**src/rtl/seq_bbccc_gen_pkg.sv**
```systemverilog
// Shared definitions for the BBCCC serial pattern generator.
//   state_t        : one-hot state encoding of the frame sequencer
//   DEF_*_SYM      : default symbol values for B, C and idle line level
//   FRAME_LEN      : number of symbols in one B,B,C,C,C frame
package seq_pkg;

  typedef enum logic [6:0] {
    S_IDLE = 7'b000_0001,
    S_B1   = 7'b000_0010,
    S_B2   = 7'b000_0100,
    S_C1   = 7'b000_1000,
    S_C2   = 7'b001_0000,
    S_C3   = 7'b010_0000,
    S_GAP  = 7'b100_0000
  } state_t;

  localparam logic DEF_B_SYM    = 1'b0;
  localparam logic DEF_C_SYM    = 1'b1;
  localparam logic DEF_IDLE_SYM = 1'b1;

  localparam int unsigned FRAME_LEN = 5;

  // True for the five states that put a frame symbol on the line.
  function automatic logic is_frame_state(input state_t s);
    return (s inside {S_B1, S_B2, S_C1, S_C2, S_C3});
  endfunction

endpackage

```
**src/rtl/seq_bbccc_gen_gap_cnt.sv**
```systemverilog
// Inter-frame gap timer for seq_bbccc_gen.
//   clk     : rising-edge clock
//   rst     : synchronous active-high reset
//   load    : asserted on the edge that enters the gap state
//   expired : high during the last gap cycle (count has reached zero)
// Loaded with GAP_LEN-1 so that the sequencer spends exactly GAP_LEN cycles
// in the gap state. Never loaded when GAP_LEN=0 (the gap state is skipped).
module seq_gap_cnt #(
  parameter int unsigned GAP_LEN = 2
) (
  input  logic clk,
  input  logic rst,
  input  logic load,
  output logic expired
);

  localparam int unsigned GW = (GAP_LEN > 2) ? $clog2(GAP_LEN) : 1;
  localparam logic [GW-1:0] LOAD_VAL = (GAP_LEN > 0) ? GW'(GAP_LEN - 1) : '0;

  logic [GW-1:0] cnt;

  always_ff @(posedge clk) begin
    if (rst) begin
      cnt <= '0;
    end else if (load) begin
      cnt <= LOAD_VAL;
    end else if (cnt != '0) begin
      cnt <= cnt - GW'(1);
    end
  end

  assign expired = (cnt == '0);

endmodule

```
**src/rtl/seq_bbccc_gen.sv**
```systemverilog
// BBCCC serial pattern generator (transmit end of the BBCCC detector link).
//   clk       : rising-edge clock
//   rst       : synchronous active-high reset, overrides all inputs
//   start     : request, sampled only while idle
//   reps      : frames to send, latched on accepted start (0 sends one frame)
//   stop      : abort, returns to idle at the next edge without a done pulse
//   dout      : serial symbol (IDLE_SYM when no symbol is valid)
//   dout_vld  : dout carries a frame symbol
//   busy      : high from accepted start until return to idle
//   done      : one-cycle pulse after the last symbol of the last frame
//   frame_cnt : frames fully sent in the current request (saturating)
// All outputs are registered; they are decoded from the next state so the
// first symbol appears the cycle after start is sampled.
module seq_bbccc_gen
  import seq_pkg::*;
#(
  parameter logic        B_SYM    = DEF_B_SYM,
  parameter logic        C_SYM    = DEF_C_SYM,
  parameter logic        IDLE_SYM = DEF_IDLE_SYM,
  parameter int unsigned CNT_W    = 4,
  parameter int unsigned GAP_LEN  = 2
) (
  input  logic             clk,
  input  logic             rst,
  input  logic             start,
  input  logic [CNT_W-1:0] reps,
  input  logic             stop,
  output logic             dout,
  output logic             dout_vld,
  output logic             busy,
  output logic             done,
  output logic [CNT_W-1:0] frame_cnt
);

  state_t           state_q, state_nxt;
  logic [CNT_W-1:0] reps_q, reps_nxt;
  logic [CNT_W-1:0] cnt_nxt, cnt_inc;
  logic             done_nxt;
  logic             load_gap;
  logic             gap_done;
  logic             dout_nxt;

  seq_gap_cnt #(
    .GAP_LEN (GAP_LEN)
  ) u_gap (
    .clk     (clk),
    .rst     (rst),
    .load    (load_gap),
    .expired (gap_done)
  );

  always_comb begin
    state_nxt = state_q;
    reps_nxt  = reps_q;
    cnt_nxt   = frame_cnt;
    done_nxt  = 1'b0;
    load_gap  = 1'b0;
    cnt_inc   = (frame_cnt == '1) ? frame_cnt : frame_cnt + CNT_W'(1);

    unique case (state_q)
      S_IDLE: begin
        if (start && !stop) begin
          state_nxt = S_B1;
          reps_nxt  = (reps == '0) ? CNT_W'(1) : reps;
          cnt_nxt   = '0;
        end
      end
      S_B1: state_nxt = S_B2;
      S_B2: state_nxt = S_C1;
      S_C1: state_nxt = S_C2;
      S_C2: state_nxt = S_C3;
      S_C3: begin
        cnt_nxt = cnt_inc;
        if (cnt_inc == reps_q) begin
          state_nxt = S_IDLE;
          done_nxt  = 1'b1;
        end else if (GAP_LEN > 0) begin
          state_nxt = S_GAP;
          load_gap  = 1'b1;
        end else begin
          state_nxt = S_B1;
        end
      end
      S_GAP: begin
        if (gap_done) begin
          state_nxt = S_B1;
        end
      end
      default: state_nxt = S_IDLE;
    endcase

    // Abort takes priority over every transition decided above, including
    // the frame count update and done pulse when leaving S_C3.
    if (stop && (state_q != S_IDLE)) begin
      state_nxt = S_IDLE;
      cnt_nxt   = frame_cnt;
      done_nxt  = 1'b0;
      load_gap  = 1'b0;
    end

    if (state_nxt inside {S_B1, S_B2}) begin
      dout_nxt = B_SYM;
    end else if (state_nxt inside {S_C1, S_C2, S_C3}) begin
      dout_nxt = C_SYM;
    end else begin
      dout_nxt = IDLE_SYM;
    end
  end

  always_ff @(posedge clk) begin
    if (rst) begin
      state_q   <= S_IDLE;
      reps_q    <= '0;
      frame_cnt <= '0;
      dout      <= IDLE_SYM;
      dout_vld  <= 1'b0;
      busy      <= 1'b0;
      done      <= 1'b0;
    end else begin
      state_q   <= state_nxt;
      reps_q    <= reps_nxt;
      frame_cnt <= cnt_nxt;
      dout      <= dout_nxt;
      dout_vld  <= is_frame_state(state_nxt);
      busy      <= (state_nxt != S_IDLE);
      done      <= done_nxt;
    end
  end

endmodule

```
**config.mk**
```make
export PLATFORM = ihp-sg13g2
export DESIGN_NAME = seq_bbccc_gen
export DESIGN_NICKNAME = d
export VERILOG_FILES = /design/src/rtl/seq_bbccc_gen_pkg.sv /design/src/rtl/seq_bbccc_gen_gap_cnt.sv /design/src/rtl/seq_bbccc_gen.sv
export SDC_FILE = /design/constraint.sdc
export NUM_CORES = 1
export LEC_CHECK = 0
export BUFFER_PORTS_ARGS = -buffer_cell sg13g2_buf_2
export CAP_MARGIN = 40
export CORE_MARGIN = 24
export CORE_UTILIZATION = 35
export CTS_BUF_LIST = sg13g2_buf_8
export DETAILED_ROUTE_END_ITERATION = 16
export PLACE_DENSITY = 0.62
export SYNTH_ARGS = -nofsm -noshare
export SYNTH_HDL_FRONTEND = slang
export SYNTH_SLANG_ARGS = --single-unit
```
**constraint.sdc**
```tcl
create_clock -name clk -period 1.1 [get_ports clk]
set_input_delay 0.22 -clock clk [delete_from_list [all_inputs] [get_ports clk]]
set_output_delay 0.22 -clock clk [all_outputs]
set_load 0.02 [all_outputs]
```
* After elaboration in Yosys (flattened, before gate mapping)
Index checks and enable logic that the tools add are counted.
** Storage, ports and cells
- Bits in registers :: 20
** Cells by class
- Bitwise gates (word level) :: 2
- Reduce and logical (&&, ||, !) cells :: 10
- Add/sub/neg operators :: 2
- Equality and inequality tests :: 17
- Mux-type cells :: 16
** Operator list (number)
- case mux 7 bit (7 select lines) :: 1
- two-way mux 7 bit :: 4
- equality test 7 x 2 -> 1 bit (second input constant) :: 2
- equality test 7 x 3 -> 1 bit (second input constant) :: 2
- equality test 7 x 4 -> 1 bit (second input constant) :: 2
- equality test 7 x 5 -> 1 bit (second input constant) :: 2
- equality test 7 x 6 -> 1 bit (second input constant) :: 2
- != test 7 x 1 -> 1 bit (second input constant) :: 2
- two-way mux 4 bit :: 3
- case mux 4 bit (2 select lines) :: 1
- equality test 7 x 1 -> 1 bit (second input constant) :: 1
- equality test 7 bit (second input constant) :: 1
- two-way mux 1 bit :: 7
- nonzero test 5 bit :: 1
- adder 4 x 1 -> 4 bit (second input constant) :: 1
- equality test 4 bit :: 1
- equality test 4 bit (second input constant) :: 1
- zero test 4 bit :: 1
- nonzero test 2 bit :: 2
- AND reduction 3 bit :: 1
- OR reduction 3 bit :: 1
- logical AND 1 bit :: 2
- != test 2 bit (second input constant) :: 1
- inverter 1 bit :: 2
- other kinds (3) :: 3

* Depth between registers and ports, before layout
- Word-level depth :: 9
- Depth in mapped cells :: 6
- Depth with buffers taken out :: 5

* Cells and area by module
From an unflattened synthesis, not the netlist that was laid out.
** Unflattened totals
- Cell total of the unflattened synthesis :: 131
- Area, all modules :: 2084.6 µm²
** By module, submodules not included
- seq_bbccc_gen :: area an instance 2010.2 µm², sequential area each 930.8 µm², cells an instance 127, times used 1
- seq_gap_cnt :: area an instance 74.4 µm², sequential area each 49.0 µm², cells an instance 4, times used 1

* Worst setup path before layout
Ideal clock, no wire load.
- Path type :: register -> register
- From :: register state_q[1]
- To :: register reps_q[1]
- Period minus slack after synthesis :: 1.178 ns
- Required time :: 0.978 ns
- Buffers on the path :: 1
- Stages on the path, launching flop included :: 7
- Setup slack :: -0.078 ns
- Data arrival time :: 1.056 ns
- Path through :: dfrbpq_1 or4_1 buf_4 or4_2 a21oi_2 mux2_1 nor2b_1
** On the way
- Longest elaborated chain between the ends :: 2
** Ends and longest elaborated chain
- start: declaration :: RTL line seq_bbccc_gen.sv:35 : state_t state_q, state_nxt;
- start signal: assignment :: RTL line seq_bbccc_gen.sv:120 : state_q <= state_nxt;
- equality test 7 x 1 -> 1 bit :: RTL line seq_bbccc_gen.sv:60 : unique case (state_q)
- AND reduction 2 bit (no source line)
- end signal: assignment :: RTL line seq_bbccc_gen.sv:121 : reps_q <= reps_nxt;
- end: declaration :: RTL line seq_bbccc_gen.sv:36 : logic [CNT_W-1:0] reps_q, reps_nxt;
Every way passes these cells.
A chain may end at the register's enable or synchronous reset.

* Worst setup path after layout
- From :: register state_q[4]
- To :: register reps_q[1]
Same word-level chain as after synthesis.

==> results.py <==
metrics = {
    "outcome": {
        "status": "finished, violations left",
        "violations": "setup timing",
    },
    "pwr": {
        "p_leak_nw": 186,
        "power.density_nw_per_um2": 617,
        "power.total_mw": 1.65,
        "peakVddDrop_uv": 8590,
    },
    "worst_setup_path": {
        "cp_slowest_cell": "or4_1",
        "cp-end-kind": "register",
        "crit_buf_inv": 0,
        "ff2ff_path_depth": 5,
        "worstPathRequired_ns": 1.11,
        "crit_path_max_incr_delay_ns": 0.24,
        "crit_type": "register to register",
        "worstPathCellList": "or4_1 -> or4_2 -> a21oi_2 -> mux2_1 -> nor2b_1",
        "cp-start-kind": "register",
        "path_max_fanout": 5,
        "cp_top_family": "simple AND/OR/NAND/NOR gates",
        "r2r_setup_slack_ns": -0.08,
        "arrival_ns": 1.19,
        "r2r_start": "state_q[4]$_SDFF_PP0_",
        "rr_endpoint": "reps_q[1]$_SDFFE_PP0P_",
    },
    "grt": {
        "antenna_found_initial": 0,
        "grt_pass1_vias": 1065,
        "grt_overflow": 0,
        "grt_pass1_wl_um": 6050,
        "groute.usage.overall_pct": 3.49,
        "grt_max_degree": 9,
    },
    "route": {
        "drt_first_pass_iters": 4,
        "viasPerCell": 5.60,
        "vias": 1075,
        "metal3RoutedLength_um": 1470,
        "wl_per_cell_um": 19.7,
        "metal2_length_um": 2200,
        "drc": 0,
        "routed_wirelength_um": 3780,
        "drt_iter0_drc": 86,
        "wl_metal4_um": 104,
        "drtAntennaViolNets": 0,
    },
    "synth": {
        "synth.most_common_cell": "dfrbpq_1",
        "synth-main-ff-cell": "dfrbpq_1",
        "ys_types": 30,
        "yosysSeqAreaShare_pct": 47.6,
        "synth.top_cell.area_share_pct": 47.6,
        "synth.cell_area_um2": 2060,
        "synthTopCellsByCount": "dfrbpq_1, nor2_1, nand2_1, a21oi_1",
        "synth_area_leaders": "dfrbpq_1, a21oi_1, nor2_1",
        "ys_ff_latch": 20,
        "synth_largest_area_cell": "dfrbpq_1",
        "ys.warnings.count": 1,
        "syn_area_per_cell_um2": 15.8,
        "synthCells": 130,
    },
    "timing": {
        "timing.fmax_mhz": 850,
        "fin_tns_setup_ns": -0.595,
        "drv_fanout": 0,
        "period_needed_ns": 1.18,
        "drv_slew": 0,
        "rsz0062_at_grt": "true",
        "setup_viol": 13,
        "fin_ws_ns": -0.0771,
        "max_slew_margin_pct": 90.6,
        "worst_pin_slew_ns": 0.236,
        "clock_skew_ns": 0.00370,
        "fin_crit_sh_pct": 107,
        "hold_viol": 0,
    },
    "clock_tree": {
        "cts_tree": "built",
        "cts_hold_buf": 0,
        "cts.sinks": 20,
        "clock_latency_ns": 0.14,
        "clockBufferDepth": 2,
        "path_clk_slew_ns": 0.02,
        "cts_inserted_buffers": 5,
        "root_buffer": "buf_8",
        "h-tree-depth": 2,
    },
    "cells_and_area": {
        "nFillCells": 339,
        "seq_area_um2": 980,
        "insertedDiodeCount": 0,
        "multiInputGateArea_um2": 1030,
        "nets": 202,
        "drive_gt1_share_pct": 19.8,
        "area_growth_pct": 29.9,
        "stdcell_count": 192,
    },
    "die": {
        "initial_utilization_pct": 37.5,
        "die_w_um": 125,
        "io_pins": 16,
        "coreArea_um2": 5480,
        "dieArea_um2": 15500,
        "die_y_um": 125,
        "nWellTaps": 0,
        "rows": 19,
    },
    "placed_design": {
        "place_congestion": 0.483,
        "place_ws_ns": -0.0553,
        "dp.cells": 182,
        "portBuffers": 15,
        "dp_hpwl_um": 3060,
    },
    "flow_run": {
        "max_cap_violations": 0,
    },
    "hold_path": {
        "min_path_cells": 2,
        "min_path_type": "input port to register",
        "hold_start": "rst",
        "hold_end": "state_q[3]$_SDFF_PP0_",
    },
}
==> worst max path at each step <==
stage	end	cells past startpoint	slack [ns]	start
2_1_floorplan	reps_q[1]$_SDFFE_PP0P_	6	-0.08	state_q[1]$_SDFF_PP0_
3_3_place_gp	reps_q[1]$_SDFFE_PP0P_	5	-0.02	state_q[4]$_SDFF_PP0_
3_5_place_dp	frame_cnt[2]$_SDFFE_PP0P_	6	-0.06	state_q[4]$_SDFF_PP0_
4_1_cts	frame_cnt[2]$_SDFFE_PP0P_	6	-0.07	state_q[4]$_SDFF_PP0_
5_1_grt	frame_cnt[2]$_SDFFE_PP0P_	6	-0.17	state_q[1]$_SDFF_PP0_
6_report	reps_q[1]$_SDFFE_PP0P_	5	-0.08	state_q[4]$_SDFF_PP0_
==> metrics by stage <==
step	utilization, %	area, um^2	hold WS [ns]
2_1_floorplan	-	2210	0.280
3_3_place_gp	45.0	2470	0.326
3_5_place_dp	45.0	2470	0.330
4_1_cts	47.9	2630	0.247
5_1_grt	48.8	2670	0.253
6_report	48.8	2670	0.250
==> where the power goes <==
group | internal [mW] | switching [mW] | total, mW
combinational | 0.0635 | 0.0688 | 0.132
clock | 0.334 | 0.172 | 0.506
sequential | 1.00 | 0.00903 | 1.01
==> area by class of cell <==
| type | instances | area share, % |
|---|---|---|
| timing repair buffer | 42 | 13.6 |
| sequential | 20 | 36.7 |
| multi-input combinational | 99 | 38.6 |
| inverter | 6 | 1.22 |
| clock buffer | 5 | 4.41 |
| tie | 20 | 5.43 |
==> routing by layer <==
layer   up-vias  GRT usage [%]  part of all wire [%]
Metal4        2          0.119                   2.8
Metal1      581              -                     -
Metal2      468           9.22                    58
Metal3       24           5.10                    39
Metal5        -              0                 0.026
==> layout by cell type (no fill, tap or decap), drive strengths merged <==
cell type and count:
a21o 5, a21oi 10, a221oi 1, a22oi 1
and2 7, and3 2, buf 47, dfrbpq 20
inv 6, mux2 4, nand2 10, nand2b 4
nand3 8, nand3b 1, nand4 2, nor2 11
nor2b 5, nor3 8, nor4 6, o21ai 7
or2 2, or4 3, tiehi 20, xor2 2
==> repair_timing <==
item	in CTS	in global routing
setup endpoints to repair	10	19
setup buffers	2	3
resized for setup	6	3
pin swaps	2	2
==> cells by family (layout without fill, tap and decap cells) <==
family | count (synthesis) | after routing | share of synthesized area (%)
and+or+nand+nor | 69 | 69 | 31.5
AOI/OAI and AO/OA | 24 | 24 | 12.1
DFF | 20 | 20 | 47.6
buffers and inverters | 10 | 53 | 3.53
muxes | 4 | 4 | 3.53
xor gates and xnor gates | 2 | 2 | 1.41
other | 1 | 20 | 0.353
==> flip-flops by register name (all words and copies together) (netlist names) <==
register	cells
state_q	7
frame_cnt	4
reps_q	4
busy	1
done	1
dout	1
dout_vld	1
u_gap.cnt	1
Power figures use the tool's default switching activity.
